[config.mk]
export PLATFORM = ihp-sg13g2
export DESIGN_NAME = count_limit_monitor_flat
export DESIGN_NICKNAME = d
export VERILOG_FILES = /design/src/rtl/count_limit_monitor_if.sv /design/src/rtl/count_limit_monitor.sv /design/src/flat_wrapper.sv
export SDC_FILE = /design/constraint.sdc
export NUM_CORES = 1
export LEC_CHECK = 0
export BUFFER_PORTS_ARGS = -buffer_cell sg13g2_buf_1
export CAP_MARGIN = 5
export CORE_MARGIN = 25
export CORE_UTILIZATION = 49
export CTS_CLUSTER_SIZE = 4
export DETAILED_ROUTE_END_ITERATION = 16
export PLACE_DENSITY = 0.76
export SYNTH_ARGS = -nofsm -noshare
export SYNTH_HDL_FRONTEND = slang
export SYNTH_SLANG_ARGS = --single-unit
export TNS_END_PERCENT = 5
[constraint.sdc]
create_clock -name clk -period 1 [get_ports clk]
set_input_delay 0.05 -clock clk [delete_from_list [all_inputs] [get_ports clk]]
set_output_delay 0.05 -clock clk [all_outputs]
set_load 0.05 [all_outputs]
[src/rtl/count_limit_monitor_if.sv]
// Observation bus between a saturating counter and its limit monitor.
interface count_limit_monitor_if #(
    parameter int unsigned WIDTH  = 3,
    parameter int unsigned SCNT_W = 8
) ();

    logic              in_valid;
    logic [WIDTH-1:0]  in_count;
    logic              clear;
    logic              sat_pulse;
    logic              at_limit;
    logic              err;
    logic [1:0]        err_code;
    logic [WIDTH-1:0]  err_value;
    logic [SCNT_W-1:0] sample_cnt;

    // Side that presents samples and reads status
    modport master (
        output in_valid,
        output in_count,
        output clear,
        input  sat_pulse,
        input  at_limit,
        input  err,
        input  err_code,
        input  err_value,
        input  sample_cnt
    );

    // Monitor side
    modport slave (
        input  in_valid,
        input  in_count,
        input  clear,
        output sat_pulse,
        output at_limit,
        output err,
        output err_code,
        output err_value,
        output sample_cnt
    );

endinterface

[src/rtl/count_limit_monitor.sv]
// Observational checker for a counts-to-LIMIT saturating counter: flags
// overshoot, illegal steps and illegal exits from saturation, latching the
// first violation in sticky status registers.
module count_limit_monitor #(
    parameter int unsigned WIDTH  = 3,
    parameter int unsigned LIMIT  = 3,
    parameter int unsigned SCNT_W = 8
) (
    input  logic                  clk,
    input  logic                  resetn,
    count_limit_monitor_if.slave  mon
);

    localparam int unsigned CODE_W = 2;
    localparam int unsigned STEP_W = WIDTH + 1;

    localparam logic [CODE_W-1:0] CODE_NONE    = CODE_W'(0);
    localparam logic [CODE_W-1:0] CODE_OVER    = CODE_W'(1);
    localparam logic [CODE_W-1:0] CODE_JUMP    = CODE_W'(2);
    localparam logic [CODE_W-1:0] CODE_POSTSAT = CODE_W'(3);

    localparam logic [WIDTH-1:0]  LIMIT_V  = WIDTH'(LIMIT);
    localparam logic [SCNT_W-1:0] SCNT_MAX = {SCNT_W{1'b1}};

    typedef enum logic [1:0] {
        ST_IDLE  = 2'd0,
        ST_TRACK = 2'd1,
        ST_SAT   = 2'd2,
        ST_ERROR = 2'd3
    } state_e;

    state_e              state_q,      state_d;
    logic [WIDTH-1:0]    prev_q,       prev_d;
    logic                sat_pulse_q,  sat_pulse_d;
    logic                at_limit_q,   at_limit_d;
    logic                err_q,        err_d;
    logic [CODE_W-1:0]   err_code_q,   err_code_d;
    logic [WIDTH-1:0]    err_value_q,  err_value_d;
    logic [SCNT_W-1:0]   sample_cnt_q, sample_cnt_d;

    logic                viol;
    logic [CODE_W-1:0]   viol_code;
    logic                is_over;
    logic                is_limit;
    logic                is_zero;
    logic                is_hold;
    logic                is_step;

    // Sample classification; the +1 step is widened so prev=all-ones cannot wrap
    always_comb begin
        is_over  = (mon.in_count > LIMIT_V);
        is_limit = (mon.in_count == LIMIT_V);
        is_zero  = (mon.in_count == '0);
        is_hold  = (mon.in_count == prev_q);
        is_step  = ({1'b0, mon.in_count} == ({1'b0, prev_q} + STEP_W'(1)));
    end

    // Next-state and status update for one observed sample
    always_comb begin
        state_d      = state_q;
        prev_d       = prev_q;
        sat_pulse_d  = 1'b0;
        err_d        = err_q;
        err_code_d   = err_code_q;
        err_value_d  = err_value_q;
        sample_cnt_d = sample_cnt_q;
        viol         = 1'b0;
        viol_code    = CODE_NONE;

        if (mon.clear) begin
            state_d      = ST_IDLE;
            prev_d       = '0;
            err_d        = 1'b0;
            err_code_d   = CODE_NONE;
            err_value_d  = '0;
            sample_cnt_d = '0;
        end else if (mon.in_valid && (state_q != ST_ERROR)) begin
            if (sample_cnt_q != SCNT_MAX) begin
                sample_cnt_d = sample_cnt_q + SCNT_W'(1);
            end

            if (is_over) begin
                viol      = 1'b1;
                viol_code = CODE_OVER;
            end else begin
                unique case (state_q)
                    ST_IDLE: begin
                        state_d = is_limit ? ST_SAT : ST_TRACK;
                    end
                    ST_TRACK: begin
                        if (is_hold || is_step) begin
                            state_d = is_limit ? ST_SAT : ST_TRACK;
                        end else if (is_zero) begin
                            state_d = ST_TRACK;
                        end else begin
                            viol      = 1'b1;
                            viol_code = CODE_JUMP;
                        end
                    end
                    ST_SAT: begin
                        if (is_limit) begin
                            state_d = ST_SAT;
                        end else if (is_zero) begin
                            state_d = ST_TRACK;
                        end else begin
                            viol      = 1'b1;
                            viol_code = CODE_POSTSAT;
                        end
                    end
                    default: begin
                        state_d = state_q;
                    end
                endcase
            end

            if (viol) begin
                state_d     = ST_ERROR;
                err_d       = 1'b1;
                err_code_d  = viol_code;
                err_value_d = mon.in_count;
            end else begin
                prev_d = mon.in_count;
            end

            sat_pulse_d = (state_d == ST_SAT) && (state_q != ST_SAT);
        end

        at_limit_d = (state_d == ST_SAT);
    end

    // State and status registers with synchronous active-low reset
    always_ff @(posedge clk) begin
        if (!resetn) begin
            state_q      <= ST_IDLE;
            prev_q       <= '0;
            sat_pulse_q  <= 1'b0;
            at_limit_q   <= 1'b0;
            err_q        <= 1'b0;
            err_code_q   <= CODE_NONE;
            err_value_q  <= '0;
            sample_cnt_q <= '0;
        end else begin
            state_q      <= state_d;
            prev_q       <= prev_d;
            sat_pulse_q  <= sat_pulse_d;
            at_limit_q   <= at_limit_d;
            err_q        <= err_d;
            err_code_q   <= err_code_d;
            err_value_q  <= err_value_d;
            sample_cnt_q <= sample_cnt_d;
        end
    end

    assign mon.sat_pulse  = sat_pulse_q;
    assign mon.at_limit   = at_limit_q;
    assign mon.err        = err_q;
    assign mon.err_code   = err_code_q;
    assign mon.err_value  = err_value_q;
    assign mon.sample_cnt = sample_cnt_q;

endmodule
[src/flat_wrapper.sv]
// flat-port wrapper written by rule: the top's interface ports become plain ports
module count_limit_monitor_flat 
#(
    parameter int unsigned WIDTH  = 3,
    parameter int unsigned LIMIT  = 3,
    parameter int unsigned SCNT_W = 8
)
  (clk, resetn, mon_in_valid, mon_in_count, mon_clear, mon_sat_pulse, mon_at_limit, mon_err, mon_err_code, mon_err_value, mon_sample_cnt);
  count_limit_monitor_if #(.WIDTH(WIDTH), .SCNT_W(SCNT_W)) mon_i ();
  input  logic clk;
  input  logic resetn;
  input wire logic [$bits(mon_i.in_valid)-1:0] mon_in_valid;
  input wire logic [$bits(mon_i.in_count)-1:0] mon_in_count;
  input wire logic [$bits(mon_i.clear)-1:0] mon_clear;
  output wire logic [$bits(mon_i.sat_pulse)-1:0] mon_sat_pulse;
  output wire logic [$bits(mon_i.at_limit)-1:0] mon_at_limit;
  output wire logic [$bits(mon_i.err)-1:0] mon_err;
  output wire logic [$bits(mon_i.err_code)-1:0] mon_err_code;
  output wire logic [$bits(mon_i.err_value)-1:0] mon_err_value;
  output wire logic [$bits(mon_i.sample_cnt)-1:0] mon_sample_cnt;
  assign mon_i.in_valid = mon_in_valid;
  assign mon_i.in_count = mon_in_count;
  assign mon_i.clear = mon_clear;
  assign mon_sat_pulse = mon_i.sat_pulse;
  assign mon_at_limit = mon_i.at_limit;
  assign mon_err = mon_i.err;
  assign mon_err_code = mon_i.err_code;
  assign mon_err_value = mon_i.err_value;
  assign mon_sample_cnt = mon_i.sample_cnt;
  count_limit_monitor #(.WIDTH(WIDTH), .LIMIT(LIMIT), .SCNT_W(SCNT_W)) u_core (.clk(clk), .resetn(resetn), .mon(mon_i));
endmodule
==> summary.md, run 1 <==
| Metric | Value |
|---|---|
| Status | `complete, but fails checks` |
| Failing checks | `setup timing` |
| Gr usage total | `4.78%` |
| Fin. Hold Viols | `0` |
| Post-Syn Instances | `129` |
| Vias | `1,120` |
| Post-Place Worst Slack | `-0.0723 ns` |
| Core Rows | `16` |
| H-tree levels | `2` |
| CP max-delay cell | `a221oi_1` |
| FF-to-FF End | `u_core.mon.at_limit` |
| Worst rel slew slack | `90.6%` |
| CP Data Arrival Time | `1.12 ns` |
| Setup slack, reg-to-reg | `-0.04 ns` |
| Final min period | `1.04 ns` |
| Leakage | `90.5 nW` |
| Worst slew pin tran | `0.235 ns` |
| Residual DRC count | `0` |
| Clock buffer depth | `2` |
| Post-Route Utilization | `66.5%` |
| Final setup margin | `-0.0381 ns` |
| CP delay by family, top | `compound AO/OA/AOI/OAI gates` |
| Sw Ratio | `18.4%` |
| Ys Warns | `1` |
| I/O Pins | `23` |
| Min Hold Slack | `0.0876 ns` |
| Clock latency on the worst-skew pair | `0.19 ns` |
| Worst-path clk slew | `0.06 ns` |
| Crit path to | `u_core.mon.at_limit` |
| Cell area power density | `620 nW/um^2` |
| CTS Hold Bufs | `0` |
| Sw Pwr | `294 uW` |
| Peak supply drop | `0.00415 V` |
| Area after DPL | `2520 um^2` |
| Share of power burned in registers | `72.3%` |
| N_taps | `0` |
| CTS Buf Count | `5` |
| CP Depth | `5` |
| Clock root buffer | `buf_2` |
| Die width | `115 um` |
| Crit-path max cell delay | `0.24 ns` |
| Ys flop type | `dfrbpq_1` |
| Worst r2r src | `u_core.prev_q[1]` |
| Via count of the first global-routing pass | `1,100` |
| Filler cell count | `205` |
| Biggest area consumer among synthesized cells | `dfrbpq_1` |
| CP Class | `reg2reg` |
| Period utilization | `104%` |
| Routed vias/inst | `5.71` |
| Initial Util | `53.1%` |
| CP Launch Type | `register` |
| Syn-to-layout area delta | `25.1%` |
| Avg WL per Cell | `21.3 um` |
| DP Cell Count | `188` |
| Final std cells w/o fill | `196` |
| CP endpoint kind | `register` |
| Antenna violations before repair | `0` |
| Clock share of power | `18.4%` |
| Core Box Area | `3890 um^2` |
| Total gr overflow | `0` |
| Register area share after synthesis | `49.8%` |
| Die area | `13,200 um^2` |
| RSZ-0062 raised after global routing | `true` |
| 1st-iter DRT viols | `148` |
| Fin Clk Skew | `0.00457 ns` |
| Worst endpoint required time | `1.08 ns` |
| Post-Route WL | `4170 um` |
| Dominant cells by area after synthesis | `dfrbpq_1 (50%), a21oi_1 (6.6%), o21ai_1 (4.4%)` |
| Share of cells above drive strength 1 | `10.2%` |
| Sink Count | `21` |
| Remaining antenna violation count after routing | `0` |
| Placer congestion estimate | `0.499` |
| Total power | `1.60 mW` |
| Achievable frequency | `0.963 GHz` |
| TritonCTS clock tree | `done` |
| Post-CTS Setup Repair Bufs | `0` |
| DP Wirelength | `3480 um` |
| CP Max Fanout | `6` |
| Final Max Tran Viols | `0` |
| Largest net degree at the start of global routing | `9` |
| Synth unique cells | `26` |
| CP Cell Sequence | `xnor2_1 > mux2_2 > nand4_1 > a221oi_1 > nor3_1` |
| First-pass DRT Iterations | `4` |
| Die Y | `115 um` |
| WP buf/inv | `0` |
| Antenna cell count | `0` |
| Combinational Power Share | `9.3%` |
| TNS Setup | `-0.108 ns` |
| Mapped Avg Cell Area | `16.0 um^2` |
| Pins over their fanout limit | `0` |
| Worst Hold Class | `in2reg` |
| R2R depth | `5` |
| Count of final setup violators | `7` |
| Synthesized cell area | `2070 um^2` |
| Port Buffer Count | `22` |
| Fin nets | `202` |
| FF+latch count, synth | `21` |
| Final non-filler cell area | `2590 um^2` |
| Global-route wire length before repair | `6700 um` |
| CP startpoint | `u_core.prev_q[1]` |
| P_int | `1.31 mW` |
| Max_cap viols | `0` |
| Post-synth top area share | `49.8%` |
## worst reg2reg max path, stage by stage (launching register included)
cell	delay [ns]
dfrbpq_2	0.21
xnor2_1	0.09
mux2_2	0.16
nand4_1	0.14
a221oi_1	0.24
nor3_1	0.08
## final cells by class
cell class                 instances  area [um^2]  area share (%)
clock inverter                     3         16.3           0.632
multi-input combinational         99          994            38.5
clock buffer                       5         45.4            1.75
tie                               21          152            5.89
inverter                           6         32.7            1.26
sequential                        21         1040            40.4
timing repair buffer              41          301            11.6
## power groups by stage
stage	Clock, mW	Combinational (mW)	Sequential, mW
3_3_place_gp	0	0.143	1.18
5_1_grt	0.339	0.167	1.16
3_5_place_dp	0	0.146	1.18
6_report	0.295	0.149	1.16
2_1_floorplan	0	0.0771	1.20
4_1_cts	0.306	0.147	1.16
## per-layer routing
metal	track usage [%]	vias to the layer above	wire length (um)
Metal5	0	-	0
Metal4	0.0367	0	150
Metal3	6.53	28	1730
Metal2	13.4	507	2290
Metal1	-	585	-
## cell usage after synthesis, types with 4 or more instances
cell and instances:
inv_1 6, o21ai_1 10, dfrbpq_1 21, nand3_1 8, nor2_1 12, nor3_1 8, nand2_1 9, xor2_1 4
a21oi_1 15, a21o_1 5, nand4_1 4
## what timing repair did
action | CTS | global route
pin swaps | 6 | 2
resized for setup | 1 | 1
setup endpoints to repair | 9 | 18
hold endpoints to repair | 0 | 0
## kinds of logic (layout without fill, tap and decap cells)
| group | Yosys count | count (layout) | synth area share (%) |
|---|---|---|---|
| AOI/OAI and AO/OA | 32 | 32 | 15.5 |
| xor gates and xnor gates | 7 | 7 | 4.92 |
| DFF | 21 | 21 | 49.8 |
| and+or+nand+nor | 59 | 59 | 26.3 |
| other | 1 | 21 | 0.351 |
| muxes | 1 | 1 | 0.966 |
| buffers and inverters | 8 | 55 | 2.28 |
## sequential cells by signal (all words and copies together), names as in the netlist
signal	flops
u_core.mon.err_value	3
u_core.mon.err	1
u_core.prev_q	3
u_core.mon.at_limit	1
u_core.mon.sat_pulse	1
u_core.state_q	2
u_core.mon.sample_cnt	8
u_core.mon.err_code	2
## how the worst min path moves through the flow
| stage | from | slack [ns] | to | cells after the start |
|---|---|---|---|---|
| floorplan | mon_in_count[0] | 0.16 | u_core.prev_q[0] | 2 |
| global placement | mon_in_count[0] | 0.28 | u_core.mon.err_value[0] | 3 |
| global route | mon_in_count[0] | 0.09 | u_core.mon.err_value[0] | 3 |
| detailed placement | u_core.mon.sample_cnt[7] | 0.29 | u_core.mon.sample_cnt[7] | 2 |
| finish | mon_in_count[0] | 0.09 | u_core.mon.err_value[0] | 3 |
| CTS | mon_clear | 0.08 | u_core.state_q[1] | 4 |
## placed cells by master (no fill, tap or decap), drive strengths merged, types with 5 or more instances in the layout
master	instances
a21o	5
a21oi	15
buf	46
dfrbpq	21
inv	9
nand2	9
nand3	8
nor2	12
nor3	8
o21ai	10
tiehi	21
Power figures use the tool's default switching activity.
==> run 2: changes to the inputs <==
ABC_AREA = 1   (was unset)
==> run 2 against run 1 <==
- the flow still finishes with violations (setup timing)
- worst setup slack worse by 0.15 ns
- sequential cell count stayed put
- non-clock buffer count up 17
- cell count grew 15%
- critical path depth up 9
- highest routed layer unchanged
==> summary.md, run 2 <==
| Metric | Value |
|---|---|
| Post-synth top cells | `dfrbpq_1 (21), nand2_1 (19), nor2_1 (18)` |
| Clock root buffer | `buf_2` |
| Register area share after synthesis | `50.6%` |
| Post-synth top area share | `50.6%` |
| CP Launch Type | `register` |
| Worst r2r src | `u_core.prev_q[1]` |
| Worst slew pin tran | `0.224 ns` |
| RSZ-0062 raised after global routing | `true` |
| Final Max Tran Viols | `0` |
| Routed vias/inst | `4.96` |
| Core Box Area | `3860 um^2` |
| Cell area power density | `590 nW/um^2` |
| Dominant cells by area after synthesis | `dfrbpq_1 (51%), nand2_1 (6.8%), nor2_1 (6.4%)` |
| Filler cell count | `195` |
| Synth unique cells | `22` |
| TritonCTS clock tree | `done` |
| Clock buffer depth | `2` |
| Post-Route WL | `4250 um` |
| Fin. Hold Viols | `0` |
| Worst endpoint required time | `1.08 ns` |
| Post-Syn Instances | `140` |
| CP endpoint kind | `register` |
| Syn-to-layout area delta | `35.6%` |
| Biggest area consumer among synthesized cells | `dfrbpq_1` |
| I/O Pins | `23` |
| Setup slack, reg-to-reg | `-0.19 ns` |
| Die area | `13,100 um^2` |
| Peak supply drop | `0.00806 V` |
| Total power | `1.63 mW` |
| Sink Count | `21` |
| Vias | `1,115` |
| CP startpoint | `u_core.prev_q[1]` |
| Count of final setup violators | `16` |
| Hold Path End | `u_core.mon.sat_pulse` |
| Share of cells above drive strength 1 | `24.4%` |
| WHS Path Cells | `4` |
| Antenna cell count | `0` |
| Post-Route Utilization | `71.4%` |
| CP Data Arrival Time | `1.27 ns` |
| FF+latch count, synth | `21` |
| Commonest non-fill, non-tap cell in the layout | `buf_1` |
| Worst Hold Class | `in2reg` |
| DP Wirelength | `3300 um` |
| Remaining antenna violation count after routing | `0` |
| Global-route wire length before repair | `6680 um` |
| H-tree levels | `2` |
| N_taps | `0` |
| Final min period | `1.19 ns` |
| Placer congestion estimate | `0.479` |
| Clock latency on the worst-skew pair | `0.21 ns` |
| FF-to-FF End | `u_core.mon.err_value[0]` |
| Largest net degree at the start of global routing | `9` |
| Worst-path clk slew | `0.07 ns` |
| Period utilization | `119%` |
| Antenna violations before repair | `0` |
| Achievable frequency | `0.841 GHz` |
| Via count of the first global-routing pass | `1,124` |
| Leakage | `81.0 nW` |
| Final setup margin | `-0.190 ns` |
| Core Rows | `16` |
| Failing checks | `setup timing` |
| Ys Warns | `1` |
| Mapped Avg Cell Area | `14.5 um^2` |
| Initial Util | `52.7%` |
| First-pass DRT Iterations | `4` |
| Synthesized cell area | `2030 um^2` |
| Hold path start | `mon_clear` |
| Total gr overflow | `0` |
| Max_cap viols | `0` |
| 1st-iter DRT viols | `79` |
| Pins over their fanout limit | `0` |
| Max reg flops | `8` |
| Most frequent cells in the layout | `buf_1 (54), tiehi (21), inv_1 (15), nand2_2 (15), nor2_1 (15)` |
| CP Class | `reg2reg` |
| Die width | `114 um` |
| Count leader, synth | `dfrbpq_1` |
| Port Buffer Count | `22` |
| Fin Clk Skew | `0.0110 ns` |
| Fin nets | `231` |
| Status | `complete, but fails checks` |
| Worst rel slew slack | `91.0%` |
| Die Y | `114 um` |
| Avg WL per Cell | `18.9 um` |
| Ys flop type | `dfrbpq_1` |
| Residual DRC count | `0` |
| CTS Buf Count | `5` |
| CP Max Fanout | `4` |
| Gr usage total | `4.89%` |
| R2R depth | `14` |
==> run 2: per-stage QoR <==
stage	hold slack (ns)	area (um^2)	setup TNS [ns]	std cells	setup slack, ns
6_report	0.0818	2760	-1.77	225	-0.190
5_1_grt	0.0832	2760	-3.30	225	-0.263
4_1_cts	0.0468	2670	-1.30	223	-0.127
3_5_place_dp	0.224	2570	-1.31	213	-0.151
3_3_place_gp	0.212	2570	-0.459	213	-0.0790
2_1_floorplan	0.150	2190	-0.285	160	-0.0979
==> run 2: timing repair <==
item	CTS	global route
gates resized for setup	3	17
setup endpoints to repair	16	20
setup buffers	1	2
pin swaps	1	7
cloned	0	0
endpoints found under the hold margin	1	0
hold buffers	1	0
==> run 2: cell families (layout without fill, tap and decap cells) <==
kind of cell / Yosys count / in the layout / share of synthesized area, %
buffers and inverters: 22 / 87 / 6.78
flip-flops: 21 / 21 / 50.6
XOR/XNOR: 2 / 2 / 1.43
AND/OR/NAND/NOR: 79 / 79 / 33.9
other: 1 / 21 / 0.357
AO/OA/AOI/OAI: 15 / 15 / 6.96
==> run 2: report_power, final <==
group	switching, mW	total, mW	internal [mW]
combinational	0.112	0.168	0.0559
sequential	0.00676	1.16	1.15
clock	0.196	0.305	0.109
==> run 2: how the worst max path moves through the flow <==
stage,to,slack (ns),cells after the start
2_1_floorplan,u_core.mon.sample_cnt[4],-0.1,9
3_3_place_gp,u_core.prev_q[0],-0.08,13
3_5_place_dp,u_core.prev_q[0],-0.15,12
4_1_cts,u_core.mon.err_value[1],-0.13,13
5_1_grt,u_core.mon.err,-0.26,11
6_report,u_core.mon.err_value[0],-0.19,14
==> run 2: layout make-up <==
type	instances	area (um^2)	area share, %
clock buffers	5	45.4	1.64
clock inverters	3	16.3	0.592
inverters	21	134	4.87
multi-input cells	96	933	33.8
flip-flops and latches	21	1040	37.8
tie cells	21	152	5.53
repair buffers	58	435	15.8
==> run 2: worst max-delay path: stages (launching register included) <==
cell,delay [ns]
dfrbpq_2,0.22
inv_2,0.03
nand2_2,0.04
inv_2,0.03
nor2_2,0.05
nand2_2,0.04
nand3_1,0.05
nand2_2,0.06
nand2_2,0.04
nand3_1,0.14
nand2_2,0.09
buf_2,0.10
nand2_2,0.08
nand2_2,0.05
a21oi_2,0.05
==> run 2: routing by layer <==
layer	track usage [%]	vias up	wire length, um
Metal1	-	604	-
Metal2	13.5	458	2290
Metal3	6.72	53	1660
Metal4	0.222	0	303
Metal5	0	-	0
==> run 3: changes to the inputs <==
==> constraint.sdc (replaced) <==
create_clock -name clk -period 1 [get_ports clk]
set_input_delay 0.2 -clock clk [delete_from_list [all_inputs] [get_ports clk]]
set_output_delay 0.2 -clock clk [all_outputs]
set_load 0.05 [all_outputs]
==> run 3 against run 2 <==
- the run still ends with setup timing unresolved
- maximum frequency decreased by 0.38%
- clock-buffer cell count unchanged
- clock skew decreased by 0.0036 ns
- sequential share of layout area decreased by 1.4 points
- register-to-register slack about the same
- utilization increased by 2.8 points
- non-clock buffer count increased by 11
- power about the same
- hold slack improved by 0.10 ns
- design area increased by 3.9%
- first-iteration DRC count decreased by 23%
- critical endpoint unchanged
==> summary.md, run 3 (synthesis results as in run 2) <==
| Metric | Value |
|---|---|
| Status | `complete, but fails checks` |
| Failing checks | `setup timing` |
| RSZ-0062 raised after global routing | `true` |
| Worst rel slew slack | `90.9%` |
| Pins over their fanout limit | `0` |
| Sw Ratio | `18.7%` |
| Commonest non-fill, non-tap cell in the layout | `buf_1` |
| Most frequent cells in the layout | `buf_1 (64), tiehi (21), nand2_2 (18)` |
| Clock latency on the worst-skew pair | `0.20 ns` |
| CTS Hold Bufs | `0` |
| Placer congestion estimate | `0.479` |
| TNS Setup | `-2.60 ns` |
| Sink Count | `21` |
| Worst slew pin tran | `0.229 ns` |
| N_taps | `0` |
| H-tree levels | `2` |
| Final setup margin | `-0.194 ns` |
| Area after DPL | `2600 um^2` |
| Via count of the first global-routing pass | `1,200` |
| Cell area power density | `568 nW/um^2` |
| Largest net degree at the start of global routing | `9` |
| Core Rows | `16` |
| Filler cell count | `189` |
| Global-route wire length before repair | `6830 um` |
| Combinational Power Share | `11.2%` |
| Post-Route WL | `4310 um` |
| Routed wl Metal3 | `1620 um` |
| Crit-path max cell delay | `0.20 ns` |
| CP Max Fanout | `6` |
| CP max-delay cell | `dfrbpq_2` |
| Die area | `13,100 um^2` |
| Total power | `1.63 mW` |
| CP most frequent cell | `nand2_2` |
| Avg WL per Cell | `18.3 um` |
| Syn-to-layout area delta | `40.9%` |
| DP Wirelength | `3280 um` |
| Count of final setup violators | `20` |
| Fin nets | `242` |
| Period utilization | `119%` |
| Post-Place Worst Slack | `-0.275 ns` |
| Die Y | `114 um` |
| Residual DRC count | `0` |
| Metal4 WL post-DR | `196 um` |
| First-pass DRT Iterations | `4` |
| I/O Pins | `23` |
| CP Launch Type | `register` |
| TritonCTS clock tree | `done` |
| Leakage | `73.2 nW` |
| Max_cap viols | `0` |
| Fin Clk Skew | `0.00743 ns` |
| 1st-iter DRT viols | `61` |
| Share of cells above drive strength 1 | `26.7%` |
| Max reg flops | `8` |
| Total gr overflow | `0` |
| CTS Buf Count | `5` |
| Gr usage total | `4.84%` |
| Fin. Hold Viols | `0` |
| Antenna cell count | `0` |
| Clock buffer depth | `2` |
| CP Class | `reg2reg` |
| CP endpoint kind | `register` |
| Clock share of power | `17.7%` |
| Sw Pwr | `304 uW` |
| CP Data Arrival Time | `1.27 ns` |
| Worst Hold Class | `in2reg` |
| Initial Util | `52.7%` |
| Peak supply drop | `0.00554 V` |
| Final non-filler cell area | `2860 um^2` |
| Port Buffer Count | `22` |
| Vias | `1,136` |
| Remaining antenna violation count after routing | `0` |
| Clock root buffer | `buf_2` |
| Wl on Metal2 | `2460 um` |
| Min Hold Slack | `0.181 ns` |
| CP Cell Sequence | `buf_2 > nor2_2 > a21oi_1 > nand3_1 > nand2_2 > nand2_2 > nand3_1 > nand2_2 > buf_2 > nand2_2 > nand2_2 > a21oi_2` |
| Core Box Area | `3860 um^2` |
| Worst-path clk slew | `0.06 ns` |
| Final Max Tran Viols | `0` |
| P_int | `1.32 mW` |
| Routed vias/inst | `4.81` |
| Final min period | `1.19 ns` |
| Antenna violations before repair | `0` |
| Worst endpoint required time | `1.07 ns` |
| Die width | `114 um` |
| Share of power burned in registers | `71.0%` |
| Achievable frequency | `0.837 GHz` |
run 3: power groups by stage:
stage | clock (mW) | sequential, mW | combinational (mW)
2_1_floorplan | 0 | 1.19 | 0.0728
3_3_place_gp | 0 | 1.18 | 0.144
3_5_place_dp | 0 | 1.18 | 0.149
4_1_cts | 0.304 | 1.16 | 0.163
5_1_grt | 0.338 | 1.15 | 0.202
6_report | 0.288 | 1.16 | 0.183
run 3: repair_timing:
| action | CTS | global route |
|---|---|---|
| pin swaps | 8 | 5 |
| setup buffers | 7 | 4 |
| setup endpoints to repair | 20 | 21 |
| gates resized for setup | 15 | 13 |
run 3: path summary, 6_finish.rpt:
| check | from | to | slack (ns) | cells after the start |
|---|---|---|---|---|
| worst max-delay path | u_core.prev_q[2] | u_core.mon.err_value[0] | -0.19 | 12 |
| worst min-delay path | resetn | u_core.state_q[0] | 0.18 | 3 |
| worst max register to register | u_core.prev_q[2] | u_core.mon.err_value[0] | -0.19 | 12 |
| worst min register to register | u_core.mon.err_value[2] | u_core.mon.err_value[2] | 0.31 | 2 |
run 3: worst max-delay path: cells and delay by family, from the launching register on:
family,cells,cell delay [ns]
buffers and inverters,2,0.17
AO/OA/AOI/OAI,2,0.12
AND/OR/NAND/NOR,8,0.58
flip-flops,1,0.20
run 3: area by class of cell:
| cell class | count | area [um^2] | area share, % |
|---|---|---|---|
| clock buffers | 5 | 45.4 | 1.58 |
| clock inverters | 3 | 16.3 | 0.570 |
| inverters | 21 | 134 | 4.69 |
| multi-input cells | 96 | 960 | 33.5 |
| flip-flops and latches | 21 | 1040 | 36.4 |
| tie cells | 21 | 152 | 5.32 |
| repair buffers | 69 | 515 | 18.0 |
run 3: layer usage:
layer	vias up	track usage, %	part of all wire (%)
Metal4	3	0	4.5
Metal1	627	-	-
Metal5	-	0	0.63
Metal2	469	13.2	57
Metal3	37	6.95	38
run 3: through the flow:
step / std cells / util [%]
6_report: 236 / 74.2
5_1_grt: 236 / 74.2
3_3_place_gp: 217 / 67.4
4_1_cts: 232 / 71.8
2_1_floorplan: 160 / -
3_5_place_dp: 217 / 67.4
